==> config.mk <==
export PLATFORM = ihp-sg13g2
export DESIGN_NAME = t_trig_array
export DESIGN_NICKNAME = d
export VERILOG_FILES = /design/src/rtl/t_trig_array.sv
export SDC_FILE = /design/constraint.sdc
export NUM_CORES = 1
export LEC_CHECK = 0
export ABC_AREA = 1
export ABC_CLOCK_PERIOD_IN_PS = 900
export BUFFER_PORTS_ARGS = -buffer_cell sg13g2_buf_2
export CAP_MARGIN = 10
export CORE_AREA = 18 18 81 84
export CTS_BUF_LIST = sg13g2_buf_16
export DETAILED_ROUTE_END_ITERATION = 8
export DIE_AREA = 0 0 99 102
export PLACE_DENSITY = 0.64
export SYNTH_ARGS = -nofsm -noshare
export SYNTH_HDL_FRONTEND = slang
export SYNTH_SLANG_ARGS = --single-unit
==> constraint.sdc <==
create_clock -name i_clk -period 0.9 [get_ports i_clk]
set_input_delay 0.18 -clock i_clk [delete_from_list [all_inputs] [get_ports i_clk]]
set_output_delay 0.18 -clock i_clk [all_outputs]
set_load 0.01 [all_outputs]
==> src/rtl/t_trig_array.sv <==
// Array of WIDTH toggle cells with level, edge, chained-counter and hold modes,
// a synchronous parallel load, and a registered wrap pulse in counter mode.
module t_trig_array #(
    parameter int unsigned             WIDTH   = 8,
    parameter logic [WIDTH-1:0]        RST_VAL = {WIDTH{1'b0}}
) (
    input  logic             i_clk,
    input  logic             i_rst_n,
    input  logic [1:0]       i_mode,
    input  logic [WIDTH-1:0] i_t,
    input  logic             i_load,
    input  logic [WIDTH-1:0] i_din,
    output logic [WIDTH-1:0] o_q,
    output logic [WIDTH-1:0] o_qb,
    output logic             o_wrap
);

    typedef enum logic [1:0] {
        MODE_LEVEL = 2'b00,
        MODE_EDGE  = 2'b01,
        MODE_COUNT = 2'b10,
        MODE_HOLD  = 2'b11
    } mode_e;

    logic [WIDTH-1:0] r_q;
    logic [WIDTH-1:0] r_t_d;
    logic             r_wrap;

    logic [WIDTH-1:0] w_rise;
    logic [WIDTH-1:0] w_cnt_tgl;
    logic [WIDTH-1:0] w_tgl;
    logic [WIDTH-1:0] w_q_nxt;
    logic             w_wrap_nxt;
    mode_e            w_mode;

    assign w_mode = mode_e'(i_mode);
    assign w_rise = i_t & ~r_t_d;

    // Ripple toggle-enable chain: cell k toggles when all lower cells are 1.
    always_comb begin
        w_cnt_tgl    = {WIDTH{1'b0}};
        w_cnt_tgl[0] = i_t[0];
        for (int k = 1; k < int'(WIDTH); k++) begin
            w_cnt_tgl[k] = w_cnt_tgl[k-1] & r_q[k-1];
        end
    end

    // Per-cell toggle enables selected by the operating mode.
    always_comb begin
        w_tgl = {WIDTH{1'b0}};
        case (w_mode)
            MODE_LEVEL: w_tgl = i_t;
            MODE_EDGE:  w_tgl = w_rise;
            MODE_COUNT: w_tgl = w_cnt_tgl;
            MODE_HOLD:  w_tgl = {WIDTH{1'b0}};
            default:    w_tgl = {WIDTH{1'b0}};
        endcase
    end

    // Next state: load takes priority over any mode action.
    always_comb begin
        w_q_nxt    = r_q;
        w_wrap_nxt = 1'b0;
        if (i_load) begin
            w_q_nxt    = i_din;
            w_wrap_nxt = 1'b0;
        end else begin
            w_q_nxt    = r_q ^ w_tgl;
            w_wrap_nxt = (w_mode == MODE_COUNT) && i_t[0] && (&r_q);
        end
    end

    // State registers; input history is sampled on every edge regardless of mode or load.
    always_ff @(posedge i_clk or negedge i_rst_n) begin
        if (!i_rst_n) begin
            r_q    <= RST_VAL;
            r_t_d  <= {WIDTH{1'b0}};
            r_wrap <= 1'b0;
        end else begin
            r_q    <= w_q_nxt;
            r_t_d  <= i_t;
            r_wrap <= w_wrap_nxt;
        end
    end

    assign o_q    = r_q;
    assign o_qb   = ~r_q;
    assign o_wrap = r_wrap;

endmodule

==> ihp-sg13g2_excerpts/config.mk <==
# Some lines of ihp-sg13g2/config.mk
# The design's config.mk overrides what is set with ?=.
export DONT_USE_CELLS += \
sg13g2_lgcp_1 \
sg13g2_sighold \
sg13g2_slgcp_1 \
sg13g2_dfrbp_2
export IO_PLACER_V ?= Metal2
export IO_PLACER_H ?= Metal3
export CORE_MARGIN ?= 17.5
export PLACE_DENSITY ?= 0.65
export MIN_ROUTING_LAYER    ?= Metal2
export MAX_ROUTING_LAYER    ?= Metal5
==> ihp-sg13g2_excerpts/tech.lef <==
# Some lines of ihp-sg13g2/lef/sg13g2_tech.lef
LAYER Metal1
  TYPE ROUTING ;
  DIRECTION HORIZONTAL ;
  PITCH 0.42 ;
  WIDTH 0.16 ;
END Metal1
LAYER Metal2
  TYPE ROUTING ;
  DIRECTION VERTICAL ;
  PITCH 0.48 ;
  WIDTH 0.20 ;
END Metal2
LAYER Metal3
  TYPE ROUTING ;
  DIRECTION HORIZONTAL ;
  PITCH 0.42 ;
  WIDTH 0.20 ;
END Metal3
LAYER Metal4
  TYPE ROUTING ;
  DIRECTION VERTICAL ;
  PITCH 0.48 ;
  WIDTH 0.20 ;
END Metal4
LAYER Metal5
  TYPE ROUTING ;
  DIRECTION HORIZONTAL ;
  PITCH 0.42 ;
  WIDTH 0.20 ;
END Metal5
# Some lines of ihp-sg13g2/lef/sg13g2_stdcell.lef
SITE CoreSite
  CLASS CORE ;
  SIZE 0.48 BY 3.78 ;
END CoreSite
==> ihp-sg13g2_excerpts/setRC.tcl <==
# Some lines of ihp-sg13g2/setRC.tcl
# Resistance in kohm and capacitance in pF, per um of wire. Final timing uses extracted values instead.
set_layer_rc -layer Metal2 -resistance 2.53519E-03 -capacitance 1.69121E-04
set_layer_rc -layer Metal3 -resistance 1.54329E-03 -capacitance 1.82832E-04
set_layer_rc -layer Metal4 -resistance 6.31424E-04 -capacitance 1.66454E-04
set_layer_rc -layer Metal5 -resistance 6.84051E-04 -capacitance 8.57431E-05
set_wire_rc -signal -resistance 2.07259E-03 -capacitance 1.73072E-04
set_wire_rc -clock -resistance 2.48603E-03 -capacitance 1.44812E-04
==> ihp-sg13g2_excerpts/cells.lib <==
/* Parts of the Liberty data used for synthesis and timing (excerpt, values as in the source).
   Cells: for some kinds of gate, the type with the most total area after synthesis of the first
   run. Some cells of the worst setup path after layout of the first run are included. Delay tables
   are given for some arcs of that path, cut to the rows and columns near its slews and loads.
   Further tables are examples, with their first few index points only. Everything else is left out.
   */
/* ihp-sg13g2/lib/sg13g2_stdcell_typ_1p20V_25C.lib */
library (sg13g2_stdcell_typ_1p20V_25C) {
  delay_model : table_lookup;
  capacitive_load_unit (1,pf);
  leakage_power_unit : "1pW";
  time_unit : "1ns";
  voltage_unit : "1V";
  input_threshold_pct_fall : 50;
  input_threshold_pct_rise : 50;
  nom_temperature : 25;
  nom_voltage : 1.2;
  output_threshold_pct_fall : 50;
  output_threshold_pct_rise : 50;
  slew_lower_threshold_pct_fall : 20;
  slew_lower_threshold_pct_rise : 20;
  slew_upper_threshold_pct_fall : 80;
  slew_upper_threshold_pct_rise : 80;
  operating_conditions (sg13g2_stdcell_typ_1p20V_25C) {
    process : 1;
    temperature : 25;
    voltage : 1.2;
  }
  power_lut_template (POWER_7x7ds1) {
    variable_1 : input_transition_time;
    variable_2 : total_output_net_capacitance;
  }
  lu_table_template (TIMING_DELAY_7x7ds1) {
    variable_1 : input_net_transition;
    variable_2 : total_output_net_capacitance;
  }
  power_lut_template (passive_POWER_7x1ds1) {
    variable_1 : input_transition_time;
  }
  cell (sg13g2_buf_16) {
    area : 45.36;
    cell_leakage_power : 1385.39;
    pin (X) {
      direction : "output";
      function : "A";
    }
    pin (A) {
      direction : "input";
      capacitance : 0.0170499;
      rise_capacitance : 0.0173358;
      fall_capacitance : 0.016764;
    }
  }
  cell (sg13g2_dfrbpq_1) {
    area : 48.9888;
    cell_leakage_power : 510.516;
    pin (Q) {
      direction : "output";
      function : "IQ";
      timing () {
        related_pin : "CLK";
        timing_sense : non_unate;
        timing_type : rising_edge;
        cell_rise (TIMING_DELAY_7x7ds1) {
          index_1 ("0.0186, 0.0966, 0.174");
          index_2 ("0.001, 0.0234");
          values ( \
            "0.156312, 0.221556", \
            "0.193883, 0.259702", \
            "0.219552, 0.28525" \
          );
        }
      }
    }
    pin (CLK) {
      direction : "input";
      capacitance : 0.00276968;
      rise_capacitance : 0.00296935;
      fall_capacitance : 0.00253673;
      internal_power () {
        rise_power (passive_POWER_7x1ds1) {
          index_1 ("0.0186, 0.0966, 0.174");
          values ( \
            "0.0110468, 0.0106605, 0.0106869" \
          );
        }
      }
    }
    pin (D) {
      direction : "input";
      capacitance : 0.00141962;
      rise_capacitance : 0.00140953;
      fall_capacitance : 0.00142972;
    }
    pin (RESET_B) {
      direction : "input";
      capacitance : 0.00508666;
      rise_capacitance : 0.00509659;
      fall_capacitance : 0.00507838;
    }
    ff (IQ,IQN) {
      clear : "RESET_B'";
      clocked_on : "CLK";
      next_state : "D";
    }
  }
  cell (sg13g2_inv_1) {
    area : 5.4432;
    cell_leakage_power : 63.0032;
    pin (Y) {
      direction : "output";
      function : "!(A)";
      timing () {
        related_pin : "A";
        timing_sense : negative_unate;
        timing_type : combinational;
        cell_fall (TIMING_DELAY_7x7ds1) {
          index_1 ("0.0186, 0.0966, 0.174");
          index_2 ("0.001, 0.0234");
          values ( \
            "0.0198838, 0.0721482", \
            "0.0396842, 0.11785", \
            "0.0504068, 0.151895" \
          );
        }
      }
    }
    pin (A) {
      direction : "input";
      capacitance : 0.00286745;
      rise_capacitance : 0.0029192;
      fall_capacitance : 0.00281571;
    }
  }
  cell (sg13g2_nand2_1) {
    area : 7.2576;
    cell_leakage_power : 81.2456;
    pin (Y) {
      direction : "output";
      function : "!(A*B)";
      timing () {
        related_pin : "A";
        timing_sense : negative_unate;
        timing_type : combinational;
        cell_rise (TIMING_DELAY_7x7ds1) {
          index_1 ("0.0186, 0.0966, 0.174");
          index_2 ("0.001, 0.0234");
          values ( \
            "0.022718, 0.0868603", \
            "0.0437056, 0.129513", \
            "0.0541793, 0.163308" \
          );
        }
        cell_fall (TIMING_DELAY_7x7ds1) {
          index_1 ("0.0186, 0.0966");
          index_2 ("0.001, 0.0234, 0.039");
          values ( \
            "0.0301493, 0.124142, 0.187883", \
            "0.0529312, 0.165599, 0.230177" \
          );
        }
      }
      internal_power () {
        related_pin : "B";
        rise_power (POWER_7x7ds1) {
          index_1 ("0.0186, 0.0966");
          index_2 ("0.001, 0.0234");
          values ( \
            "0.00191815, 0.00206323", \
            "0.00176814, 0.00192937" \
          );
        }
      }
    }
    pin (A) {
      direction : "input";
      capacitance : 0.00288593;
      rise_capacitance : 0.00292764;
      fall_capacitance : 0.00284422;
    }
    pin (B) {
      direction : "input";
      capacitance : 0.00297812;
      rise_capacitance : 0.00309603;
      fall_capacitance : 0.0028602;
    }
  }
  cell (sg13g2_nand3_1) {
    area : 9.072;
    pin (Y) {
      direction : "output";
      function : "!(A*B*C)";
      timing () {
        related_pin : "B";
        timing_sense : negative_unate;
        timing_type : combinational;
        cell_fall (TIMING_DELAY_7x7ds1) {
          index_1 ("0.0186, 0.0966, 0.174");
          index_2 ("0.001, 0.0234");
          values ( \
            "0.0533148, 0.188643", \
            "0.0793009, 0.223065", \
            "0.0964369, 0.254611" \
          );
        }
      }
    }
    pin (A) {
      direction : "input";
      capacitance : 0.00287977;
      rise_capacitance : 0.00291574;
      fall_capacitance : 0.0028438;
    }
    pin (B) {
      direction : "input";
      capacitance : 0.00300949;
      rise_capacitance : 0.00311491;
      fall_capacitance : 0.00290407;
    }
    pin (C) {
      direction : "input";
      capacitance : 0.00297917;
      rise_capacitance : 0.00310025;
      fall_capacitance : 0.00285809;
    }
  }
  cell (sg13g2_nor3_2) {
    area : 16.3296;
    pin (Y) {
      direction : "output";
      function : "!(A+B+C)";
      timing () {
        related_pin : "A";
        timing_sense : negative_unate;
        timing_type : combinational;
        cell_rise (TIMING_DELAY_7x7ds1) {
          index_1 ("0.0186, 0.0966");
          index_2 ("0.001, 0.0468");
          values ( \
            "0.0698204, 0.274513", \
            "0.0948904, 0.301871" \
          );
        }
      }
    }
    pin (A) {
      direction : "input";
      capacitance : 0.00575969;
      rise_capacitance : 0.00569391;
      fall_capacitance : 0.00582547;
    }
    pin (B) {
      direction : "input";
      capacitance : 0.0057518;
      rise_capacitance : 0.00575015;
      fall_capacitance : 0.00575344;
    }
    pin (C) {
      direction : "input";
      capacitance : 0.00557185;
      rise_capacitance : 0.00574315;
      fall_capacitance : 0.00540054;
    }
  }
}
# [After elaboration in Yosys (flattened, before gate mapping)]
# Index checks and enable logic that the tools add are counted.
[word_totals] ff_bits=17 latch_bits=0 ramBits=0 rom_bits=0 inputBits=21 out_inout_bits=17 wordCells=24 n_memories=0
[classes] add_sub_neg=0 n_mul=0 div=0 order_cmp=0 eq_ne=3 shift=0 n_mux=3 bitwise_logic=11 reduce_logical=4
[op_table] cell="$pmux 8 s4" n=1
[op_table] cell="$not 8->8" n=2
[op_table] cell="$and 8x8->8" n=1
[op_table] cell="$mux 8" n=1
[op_table] cell="$reduce_and 8->1" n=1
[op_table] cell="$xor 8x8->8" n=1
[op_table] cell="$and 1x1->1" n=7
[op_table] cell="$eq 2x2->1 const B" n=2
[op_table] cell="$eq 2x1->1 const B" n=1
[op_table] cell="$logic_and 1x1->1" n=2
[op_table] cell="$logic_not 2->1" n=1
[op_table] cell="$mux 1" n=1

# [Depth between registers and ports, before layout]
# Gate-level depths: netlist of the first run.
[depth] word_depth=10 depth_mapped=9 mapped_depth_nobuf=8

# [Worst setup path before layout of the first run]
# No wires, ideal clock.
[synth_path] path_type="register to register" from="register r_q[1], in the netlist o_q[1]" to="register r_q[7], in the netlist o_q[7]" setup_ps=119 t_arrival_ps=714 required_ps=781 slack_ps=67 path_stages_with_launch=8 n_path_buf=0 synth_period_minus_slack_ps=833 cell_sequence="dfrbpq_1 -> inv_1 -> nor3_2 -> nand3_1 -> nand2_1 -> nand2_1 -> nand2_1 -> nand2_1"
[synth_between] elab_chain_len=9
[synth_rtl] item="from (decl)" line="25" text="logic [WIDTH-1:0] r_q;"
[synth_rtl] item="from (signal assigned)" line="80" text="r_q <= w_q_nxt;"
[synth_rtl] item="$and 1x1->1 (6 in a row)" line="44" text="w_cnt_tgl[k] = w_cnt_tgl[k-1] & r_q[k-1];"
[synth_rtl] item="$pmux 8 s4" line="51" text="case (w_mode)"
[synth_rtl] item="$xor 8x8->8" line="68" text="w_q_nxt = r_q ^ w_tgl;"
[synth_rtl] item="$mux 8" line="64" text="if (i_load) begin"
[synth_rtl] item="named net w_q_nxt[7]" line="32" text="logic [WIDTH-1:0] w_q_nxt;"
# The timed path passes the listed nets, and every way through them passes these cells.

# [Worst setup path in the final report of the first run]
# Ends and elaborated chain as after synthesis.

# [Cells and area after synthesis of the first run, for the excerpt's cell types]
[synth_cells_by_type] cell_type="dfrbpq_1" n=17 total_area_um2=832.8
[synth_cells_by_type] cell_type="nand2_1" n=33 total_area_um2=239.5
[synth_cells_by_type] cell_type="nand3_1" n=20 total_area_um2=181.4
[synth_cells_by_type] cell_type="inv_1" n=11 total_area_um2=59.9
[synth_cells_by_type] cell_type="buf_16" n=1 total_area_um2=45.4
[synth_cells_by_type] cell_type="nor3_2" n=2 total_area_um2=32.7
[synth_cells_by_type] cell_type="types not in the excerpt (13)" n=20 total_area_um2=201.4
[synth_cells_by_type] cell_type="total" n=104 total_area_um2=1593.0

# [Worst setup path after layout of the first run, arc by arc]
# Extracted parasitics: loads include the wires, and delays are computed at the effective capacitance, not at the whole load.
[layout_launch] path_type="register to register" launch_clock_arrival_ns=0.1329
[layout_arcs] cell_type="dfrbpq_1" pins="CLK to Q" edge_in_out="rise to rise" wire_delay_in_ns=0.0000 input_slew_ns=0.0207 output_load_pF=0.0065 cell_delay_ns=0.1732 out_arrival_ns=0.3061
[layout_arcs] cell_type="inv_1" pins="A to Y" edge_in_out="rise to fall" wire_delay_in_ns=0.0000 input_slew_ns=0.0368 output_load_pF=0.0180 cell_delay_ns=0.0686 out_arrival_ns=0.3747
[layout_arcs] cell_type="nor3_2" pins="A to Y" edge_in_out="fall to rise" wire_delay_in_ns=0.0001 input_slew_ns=0.0635 output_load_pF=0.0105 cell_delay_ns=0.1269 out_arrival_ns=0.5017
[layout_arcs] cell_type="nand3_1" pins="B to Y" edge_in_out="rise to fall" wire_delay_in_ns=0.0001 input_slew_ns=0.1018 output_load_pF=0.0090 cell_delay_ns=0.1321 out_arrival_ns=0.6339
[layout_arcs] cell_type="nand2_1" pins="A to Y" edge_in_out="fall to rise" wire_delay_in_ns=0.0001 input_slew_ns=0.1023 output_load_pF=0.0077 cell_delay_ns=0.0706 out_arrival_ns=0.7046
[layout_arcs] cell_type="nand2_1" pins="A to Y" edge_in_out="rise to fall" wire_delay_in_ns=0.0001 input_slew_ns=0.0547 output_load_pF=0.0034 cell_delay_ns=0.0516 out_arrival_ns=0.7562
[layout_arcs] cell_type="nand2_1" pins="A to Y" edge_in_out="fall to rise" wire_delay_in_ns=0.0000 input_slew_ns=0.0375 output_load_pF=0.0034 cell_delay_ns=0.0354 out_arrival_ns=0.7916
[layout_arcs] cell_type="nand2_1" pins="A to Y" edge_in_out="rise to fall" wire_delay_in_ns=0.0000 input_slew_ns=0.0318 output_load_pF=0.0028 cell_delay_ns=0.0416 out_arrival_ns=0.8332
[layout_capture] t_arrival_ns=0.8332 required_ns=0.9159 slack_ns=0.0826

==> results of run 1 <==
## state kept, by name, summed over array words and instances, names as in the netlist
signal  flops
o_q         8
o_wrap      1
r_t_d       8
## final timing paths
kind                            end  cells after the start     from
max in group asynchronous  r_t_d[0]                      2  i_rst_n
min reg2reg                  o_wrap                      2   o_q[7]
max reg2reg                  o_q[7]                      7   o_q[1]
min                        r_t_d[6]                      1   i_t[6]
max                          o_q[7]                      7   o_q[1]
min in group asynchronous    o_q[7]                      1  i_rst_n
## worst max-delay path: cells and delay by family, from the launching register on
kind                   cells  cell delay, ns
flip-flops                 1            0.17
buffers and inverters      1            0.07
AND/OR/NAND/NOR            6            0.46
## logic make-up (layout without fill, tap and decap cells)
| logic type | count (synthesis) | count (layout) | synth area share, % |
|---|---|---|---|
| AND/OR/NAND/NOR | 65 | 65 | 34.2 |
| flip-flops | 17 | 17 | 52.3 |
| buffers and inverters | 15 | 67 | 8.77 |
| AO/OA/AOI/OAI | 5 | 5 | 2.96 |
| XOR/XNOR | 2 | 2 | 1.82 |
## cell usage in the layout (no fill, tap or decap)
cell	n
a22oi_1	1
buf_2	39
buf_1	7
nor3_2	2
o21ai_1	3
nand2b_1	1
nand4_1	1
nand2_1	32
inv_8	1
nor3_1	1
dfrbpq_2	1
inv_1	14
nor2_2	1
nand3_1	20
xnor2_1	2
nor2_1	4
buf_16	5
inv_2	1
a21oi_1	1
nand2_2	3
dfrbpq_1	16
## what timing repair did
item	in CTS	in global routing
setup endpoints to repair	0	5
resized for setup	0	2
hold buffers	0	0
## per-stage QoR
step	util, %	total power, uW
floorplan	-	1220
global placement	48.5	1340
detailed placement	48.5	1350
CTS	54.5	2450
global route	54.7	2520
finish	54.7	2430
## layout make-up
class	count	area (sq um)	share of cell area (%)
timing repair buffer	46	405	18.5
multi-input combinational	72	624	28.5
inverter	13	85.3	3.89
clock buffer	5	227	10.3
sequential	17	835	38.1
clock inverter	3	16.3	0.745
## power groups by stage
stage / Combinational (uW) / Clock [uW] / Sequential, uW
final: 253 / 1090 / 1090
after global routing: 284 / 1140 / 1100
after CTS: 256 / 1100 / 1090
after detailed placement: 254 / 0 / 1100
after global placement: 250 / 0 / 1090
after floorplan: 114 / 0 / 1110
## per-layer routing
layer	part of all wire (%)	wire (um)	vias to the layer above	GRT usage (%)
Metal5	0	0	-	0
Metal4	0.85	28	0	0
Metal3	43	1420	9	8.29
Metal2	56	1840	336	12.6
Metal1	-	-	450	-
==> metrics.md, run 1 <==
| Metric | Value |
|---|---|
| Status | completed |
| Cell-internal power | 2000 uW |
| First DRT Iteration DRCs | 59 |
| CTS tree | done |
| GP Congestion | 0.509 |
| Row cnt | 17 |
| Final #Nets | 176 |
| Initial antenna violation count | 0 |
| Mapped Cells | 104 |
| CORE AREA | 4010 sq um |
| Root buf cell | buf_16 |
| CP required | 0.92 ns |
| Setup ws final | 0.0827 ns |
| Die height | 102 um |
| Vias post-DR | 795 |
| Dpl ws | 0.0116 ns |
| Actual slew at the worst max-slew pin | 0.178 ns |
| Pwr/cell area | 1110 nW/um^2 |
| Sw Ratio | 17.7% |
| Post-route cell area | 2190 sq um |
| Worst skew pair latency | 0.13 ns |
| Max_cap viols | 0 |
| Post-DP HPWL | 2.71 mm |
| Max_slew headroom | 92.9% |
| Most common cell in the synthesized netlist | nand2_1 |
| Vias/cell | 5.10 |
| Startpoint types | register |
| Critical Setup Path Class | reg -> reg |
| Synth area leaders | dfrbpq_1 52%, nand2_1 15%, nand3_1 11% |
| Max Slew Vio Count | 0 |
| Remaining antenna violation count after routing | 0 |
| Reg-to-reg setup timing slack | 0.08 ns |
| Die area | 10100 sq um |
| Final hold vios | 0 |
| Grt total ovfl | 0 |
| Pins over their fanout limit | 0 |
| Seq pwr share | 44.9% |
| Filler cell count in the final layout | 240 |
| Number of global-route vias before repair | 840 |
| Worst-path cell chain | inv_1, nor3_2, nand3_1, nand2_1, nand2_1, nand2_1, nand2_1 |
| TNS Setup | 0 ns |
| First-pass GRT wire length | 5.25 mm |
| Routed wire length per instance | 21.1 um |
| Crit. End Element | register |
| Switch Pwr | 431 uW |
| RSZ-0062 raised after global routing | false |
| Slowest CP cell | dfrbpq_1 |
| Htree depth | 2 |
| Final cell count without fillers | 156 |
| Largest net degree at the start of global routing | 9 |
| Clock power frac | 44.7% |
| Remaining DRCs | 0 |
| Tcrit/Tclk final | 90.8% |
| CTS Buf Count | 5 |
| Unique masters post-synth | 19 |
| Leak pwr | 0.127 uW |
| Postcts setup bufs | 0 |
| Predominant post-synthesis flop cell | dfrbpq_1 |
| Sequential area share after synthesis | 52.3% |
| Synth Cell Area | 1590 sq um |
| Antenna cells | 0 |
| Tapcells | 0 |
| Worst-case clock skew | 0.00105 ns |
| Clock Path Buffers | 2 |
| Synth Area per Inst | 15.3 sq um |
| Placed Area | 1940 sq um |
| Share of layout cells above drive strength 1 | 34.0% |
| CTS Sinks | 17 |
| Yosys reg bits | 17 |
| Syn Nets | 125 |
| Post-synth top cells | 33 x nand2_1, 20 x nand3_1, 17 x dfrbpq_1, 11 x inv_1, 4 x nor2_1 |
| Min-Delay Path Class | in -> reg |
| YS warnings | 1 |
| Crit path max fanout | 4 |
| Highest clock rate | 1.22 GHz |
| Period minus WS final | 0.817 ns |
| Clock slew at reported path FFs | 0.02 ns |
| Area Overhead vs Synth | 37.6% |
| CP most frequent cell | nand2_1 |
| Starting Density | 39.7% |
| Tot GR Track Use | 5.13% |
| Placed insts | 148 |
| Area leader, netlist | dfrbpq_1 |
| Ports | 38 |
| Peak VDD IR | 12.0 mV |
| Total wire length | 3.29 mm |
| Drt first pass iters | 4 |
| Arr. time, crit path | 0.83 ns |
| Worst path max stage delay | 0.17 ns |
| Logic pwr share | 10.4% |
| Port bufs | 37 |
| Share of Yosys cell area claimed by the top area cell type | 52.3% |
| Die W | 99 um |
| Final setup viols | 0 |
| Min Hold Slack | 0.142 ns |
No activity file was read; power rests on OpenSTA's default activity.
==> run 2: changes to the inputs <==
--- a/config.mk
+++ b/config.mk
@@ -6,7 +6,7 @@
 export NUM_CORES = 1
 export LEC_CHECK = 0
 export ABC_AREA = 1
-export ABC_CLOCK_PERIOD_IN_PS = 900
+export ABC_CLOCK_PERIOD_IN_PS = 800
 export BUFFER_PORTS_ARGS = -buffer_cell sg13g2_buf_2
 export CAP_MARGIN = 10
 export CORE_AREA = 18 18 81 84
==> constraint.sdc (replaced) <==
create_clock -name i_clk -period 0.8 [get_ports i_clk]
set_input_delay 0.16 -clock i_clk [delete_from_list [all_inputs] [get_ports i_clk]]
set_output_delay 0.16 -clock i_clk [all_outputs]
set_load 0.01 [all_outputs]
==> run 2 against run 1 <==
The run now ends with negative setup slack unresolved; worst setup slack worse by 0.087 ns; via count increased by 5.0%; worst hold slack worse by 0.019 ns; sequential share of layout area down 1.2 points; first-iteration DRC count decreased by 6.8%; register-to-register slack got worse by 0.09 ns; total power increased by 14%; final area increased by 3.9%; global-route usage shrank 0.16 points; flip-flop and latch count unchanged; critical endpoint unchanged.
==> metrics.md, run 2 (synthesized netlist as in run 1, its figures left out) <==
| Metric | Value |
|---|---|
| Status | finished, violations left (was completed) |
| Failing checks | negative setup slack |
| Number of global-route vias before repair | 845 (was 840) |
| Tcrit/Tclk final | 101% (was 90.8%) |
| Area Overhead vs Synth | 42.9% (was 37.6%) |
| Max_cap viols | 0 (unchanged) |
| CTS Buf Count | 5 (unchanged) |
| Ports | 38 (unchanged) |
| Starting Density | 39.7% (unchanged) |
| Pins over their fanout limit | 0 (unchanged) |
| Hold Crit Start | i_t[3] (was i_t[6]) |
| Final hold vios | 0 (unchanged) |
| CTS tree | done (unchanged) |
| DR WL Metal3 | 1.42 mm (about the same) |
| Initial antenna violation count | 0 (unchanged) |
| CORE AREA | 4010 sq um (unchanged) |
| Filler cell count in the final layout | 238 (was 240) |
| Total wire length | 3.45 mm (was 3.29 mm) |
| RSZ-0062 raised after global routing | true (was false) |
| Final #Nets | 184 (was 176) |
| Worst skew pair latency | 0.13 ns (about the same) |
| DRT Metal2 WL | 2.00 mm (was 1.84 mm) |
| Post-DP HPWL | 2.84 mm (was 2.71 mm) |
| Die height | 102 um (unchanged) |
| Commonest non-fill, non-tap cell in the layout | buf_2 (unchanged) |
| Placed insts | 153 (was 148) |
| Actual slew at the worst max-slew pin | 0.141 ns (was 0.178 ns) |
| Hold_buf cts | 0 (unchanged) |
| Layout Utilization | 56.8% (was 54.7%) |
| Highest clock rate | 1.24 GHz (was 1.22 GHz) |
| Peak VDD IR | 10.4 mV (was 12.0 mV) |
| Worst-case clock skew | 0.00126 ns (was 0.00105 ns) |
| Startpoint types | register (unchanged) |
| Die W | 99 um (unchanged) |
| Setup ws final | -0.00461 ns (was 0.0827 ns) |
| Tapcells | 0 (unchanged) |
| First-pass GRT wire length | 5.23 mm (was 5.25 mm) |
| Port bufs | 37 (unchanged) |
| Root buf cell | buf_16 (unchanged) |
| Max_slew headroom | 94.4% (was 92.9%) |
| Pwr/cell area | 1210 nW/um^2 (was 1110 nW/um^2) |
| CTS Sinks | 17 (unchanged) |
| Final setup viols | 1 (was 0) |
| Min-Delay Path Class | in -> reg (unchanged) |
| Worst setup startpoint | o_q[0] (was o_q[1]) |
| Tot GR Track Use | 4.97% (was 5.13%) |
| Final cell count without fillers | 164 (was 156) |
| Crit. End Element | register (unchanged) |
| Most frequent cells in the layout | 41 x buf_2, 31 x nand2_1, 20 x nand3_1 (was 39 x buf_2, 32 x nand2_1, 20 x nand3_1) |
| Reg-to-reg startpoint | o_q[0] (was o_q[1]) |
| Row cnt | 17 (unchanged) |
| Htree depth | 2 (unchanged) |
| Antenna cells | 0 (unchanged) |
| Largest net degree at the start of global routing | 9 (unchanged) |
| First DRT Iteration DRCs | 55 (was 59) |
| Remaining DRCs | 0 (unchanged) |
| Routed wire length per instance | 21.0 um (was 21.1 um) |
| Vias/cell | 5.09 (was 5.10) |
| Min Hold Slack | 0.123 ns (was 0.142 ns) |
| GP Congestion | 0.516 (was 0.509) |
| Clock slew at reported path FFs | 0.02 ns (about the same) |
| Vias post-DR | 835 (was 795) |
| Critical Setup Path Class | reg -> reg (unchanged) |
| Metal4 WL | 22 um (was 28 um) |
| Period minus WS final | 0.805 ns (was 0.817 ns) |
| Arr. time, crit path | 0.82 ns (was 0.83 ns) |
| Leak pwr | 0.122 uW (was 0.127 uW) |
| Power Total | 2760 uW (was 2430 uW) |
| Grt total ovfl | 0 (unchanged) |
| Share of layout cells above drive strength 1 | 39.0% (was 34.0%) |
| CP required | 0.81 ns (was 0.92 ns) |
| Crit path max fanout | 2 (was 4) |
| Drt first pass iters | 4 (unchanged) |
| Max Slew Vio Count | 0 (unchanged) |
| Remaining antenna violation count after routing | 0 (unchanged) |
| Clock Path Buffers | 2 (unchanged) |
| Die area | 10100 sq um (unchanged) |
[run 2: cell count changes in the layout (fill, tap and decap cells not counted), sizes merged]
cell,previous run,this run
buf,51,59
[run 2: final cells by class]
class	instances	area [sq um]	area share (%)
Sequential cell	17	840	36.9
Multi-Input combinational cell	72	635	27.9
Timing Repair Buffer	54	466	20.5
Clock buffer	5	227	9.96
Inverter	13	92.5	4.06
Clock inverter	3	16.3	0.717
[run 2: per-layer routing]
metal	vias to the layer above	track usage (%)	part of all wire [%]
Metal2	362	12.8	58
Metal5	-	0	0
Metal3	8	7.62	41
Metal4	0	0	0.64
Metal1	465	-	-
[run 2: worst paths after layout]
kind,endpoint,slack (ns),depth (start not counted)
hold / removal,r_t_d[3],0.12,1
max in group asynchronous,o_q[1],0.40,2
setup reg to reg,o_q[7],-0.005,7
setup / recovery,o_q[7],-0.005,7
min in group asynchronous,o_q[7],0.20,1
hold reg to reg,o_wrap,0.34,2
[run 2: per-stage QoR]
step,setup WS [ns],setup TNS (ns),area (sq um)
after floorplan,0.00188,0,1600
after global placement,-0.0693,-0.308,1990
after detailed placement,-0.0737,-0.391,1990
after CTS,-0.00684,-0.00684,2240
after global routing,-0.0988,-0.408,2280
final,-0.00461,-0.00461,2280
[run 2: critical path, cell delays in order (launching register included)]
cell and delay, ns:
dfrbpq_2 0.18, nand2_2 0.07, nor3_2 0.11, nand3_1 0.12
nand2_1 0.07, nand2_1 0.05, nand2_1 0.04, nand2_1 0.05
[run 2: power breakdown]
group          switching (uW)  internal [uW]
clock                     299            919
sequential               22.0           1210
combinational             170            140
[run 2: repair_timing]
item,CTS,global route
setup buffers,1,2
gates resized for setup,2,8
endpoints found under the setup margin,1,7
pin swaps,3,3
==> run 3: changes to the inputs <==
--- a/config.mk
+++ b/config.mk
@@ -6,7 +6,6 @@
 export NUM_CORES = 1
 export LEC_CHECK = 0
 export ABC_AREA = 1
-export ABC_CLOCK_PERIOD_IN_PS = 800
 export BUFFER_PORTS_ARGS = -buffer_cell sg13g2_buf_2
 export CAP_MARGIN = 10
 export CORE_AREA = 18 18 81 84
==> constraint.sdc (replaced) <==
create_clock -name i_clk -period 0.89 [get_ports i_clk]
set_input_delay 0.178 -clock i_clk [delete_from_list [all_inputs] [get_ports i_clk]]
set_output_delay 0.178 -clock i_clk [all_outputs]
set_load 0.01 [all_outputs]
==> run 3 against run 2 <==
Sequential share of layout area grew 0.96 points; critical endpoint unchanged; final cell count is 3.7% lower; first-iteration DRC count is 7.3% higher; clock power shrank 9%; flip-flop and latch count is the same; via count fell by 5.4%; utilization down 1.7 points; worst setup slack improved by 0.072 ns; critical path type unchanged; clock-buffer cell count is the same; the run now ends clean; highest routed layer unchanged.
==> metrics.md, run 3 (synthesized netlist as in run 1, its figures left out) <==
| Metric | Value |
|---|---|
| Htree depth | 2 (unchanged) |
| Layout Utilization | 55.1% (was 56.8%) |
| Period minus WS final | 0.823 ns (was 0.805 ns) |
| Max Slew Vio Count | 0 (unchanged) |
| Initial antenna violation count | 0 (unchanged) |
| Number of global-route vias before repair | 837 (was 845) |
| GP Congestion | 0.509 (was 0.516) |
| Vias post-DR | 790 (was 835) |
| Routed wire length per instance | 21.8 um (was 21.0 um) |
| Ports | 38 (unchanged) |
| CTS Buf Count | 5 (unchanged) |
| Dpl ws | 0.00663 ns (was -0.0737 ns) |
| Die W | 99 um (unchanged) |
| Remaining DRCs | 0 (unchanged) |
| Total wire length | 3.44 mm (was 3.45 mm) |
| Post-DP HPWL | 2.76 mm (was 2.84 mm) |
| Commonest non-fill, non-tap cell in the layout | buf_2 (unchanged) |
| CORE AREA | 4010 sq um (unchanged) |
| Min Hold Slack | 0.142 ns (was 0.123 ns) |
| Clock Path Buffers | 2 (unchanged) |
| Vias/cell | 5.00 (was 5.09) |
| Pwr/cell area | 1120 nW/um^2 (was 1210 nW/um^2) |
| Drt first pass iters | 4 (unchanged) |
| CTS Sinks | 17 (unchanged) |
| Most frequent cells in the layout | 40 x buf_2, 32 x nand2_1, 20 x nand3_1 (was 41 x buf_2, 31 x nand2_1, 20 x nand3_1) |
| Status | completed (was finished, violations left) |
| Final setup viols | 0 (was 1) |
| Min-Delay Path Class | in -> reg (unchanged) |
| Worst skew pair latency | 0.13 ns (about the same) |
| Crit. End Element | register (unchanged) |
| Worst-case clock skew | 0.00137 ns (was 0.00126 ns) |
| Final cell count without fillers | 158 (was 164) |
| Placed insts | 148 (was 153) |
| CTS tree | done (unchanged) |
| Root buf cell | buf_16 (unchanged) |
| Area Overhead vs Synth | 38.7% (was 42.9%) |
| Remaining antenna violation count after routing | 0 (unchanged) |
| Actual slew at the worst max-slew pin | 0.135 ns (was 0.141 ns) |
| First DRT Iteration DRCs | 59 (was 55) |
| Die area | 10100 sq um (unchanged) |
| TNS Setup | 0 ns (was -0.00461 ns) |
| Largest net degree at the start of global routing | 9 (unchanged) |
| Tcrit/Tclk final | 92.4% (was 101%) |
| Leak pwr | 0.126 uW (was 0.122 uW) |
| Crit path max fanout | 3 (was 2) |
| Starting Density | 39.7% (unchanged) |
| Pins over their fanout limit | 0 (unchanged) |
| Max_slew headroom | 94.6% (was 94.4%) |
| Final #Nets | 178 (was 184) |
| Row cnt | 17 (unchanged) |
| Peak VDD IR | 30.6 mV (was 10.4 mV) |
| Max_cap viols | 0 (unchanged) |
| Tot GR Track Use | 5.27% (was 4.97%) |
| Die height | 102 um (unchanged) |
| Clock slew at reported path FFs | 0.02 ns (about the same) |
| Port bufs | 37 (unchanged) |
| Share of layout cells above drive strength 1 | 34.8% (was 39.0%) |
| Grt total ovfl | 0 (unchanged) |
| Highest clock rate | 1.22 GHz (was 1.24 GHz) |
| Final hold vios | 0 (unchanged) |
| Arr. time, crit path | 0.84 ns (was 0.82 ns) |
| CP required | 0.91 ns (was 0.81 ns) |
| Filler cell count in the final layout | 241 (was 238) |
| First-pass GRT wire length | 5.36 mm (was 5.23 mm) |
| Tapcells | 0 (unchanged) |
| Antenna cells | 0 (unchanged) |
| Startpoint types | register (unchanged) |
| Setup ws final | 0.0674 ns (was -0.00461 ns) |
| Critical Setup Path Class | reg -> reg (unchanged) |
[run 3: cell types whose count changed in the layout (fill, tap and decap cells not counted), moves of 2 or more]
cell	delta
buf_1	-5
dfrbpq_1	+2
dfrbpq_2	-2
inv_1	+4
inv_2	-4
[run 3: final cells by class]
cell class                 count  area [sq um]  area share, %
multi-input combinational     72           624           28.2
timing repair buffer          48           421           19.0
clock buffer                   5           227           10.3
inverter                      13          85.3           3.86
clock inverter                 3          16.3          0.739
sequential                    17           836           37.8
[run 3: report_power, final]
| part | internal (uW) | total (uW) | switching [uW] |
|---|---|---|---|
| sequential | 1090 | 1110 | 21.8 |
| combinational | 115 | 259 | 144 |
| clock | 826 | 1110 | 279 |
[run 3: final timing paths]
check,startpoint,end,slack [ns],depth (start not counted)
min in group asynchronous,i_rst_n,o_q[7],0.25,1
setup / recovery,o_q[0],o_q[7],0.07,7
max in group asynchronous,i_rst_n,r_t_d[1],0.45,2
setup reg to reg,o_q[0],o_q[7],0.07,7
hold reg to reg,o_q[7],o_wrap,0.32,2
hold / removal,i_t[7],r_t_d[7],0.14,1
[run 3: what timing repair did]
item	4_1_cts	5_1_grt
gates resized for setup	0	3
setup endpoints to repair	0	5
setup buffers	0	2
hold buffers	0	0
[run 3: metrics by stage]
step                total power, uW  cell area, sq um
floorplan                      1230              1590
global placement               1360              1950
detailed placement             1370              1950
CTS                            2480              2190
global route                   2560              2210
finish                         2470              2210
[run 3: routing by layer]
metal   global-route usage (%)  vias to the layer above  wire [um]
Metal1                       -                      455          -
Metal4                       0                        0         47
Metal3                    7.80                        6       1440
Metal2                    13.9                      329       1960
Metal5                       0                        -          0
[run 3: worst max-delay path, stage by stage, from the launching register on]
cell      delay (ns)
dfrbpq_2        0.19
nand2_2         0.06
nor3_2          0.12
nand3_1         0.13
nand2_1         0.07
nand2_1         0.05
nand2_1         0.04
nand2_1         0.04
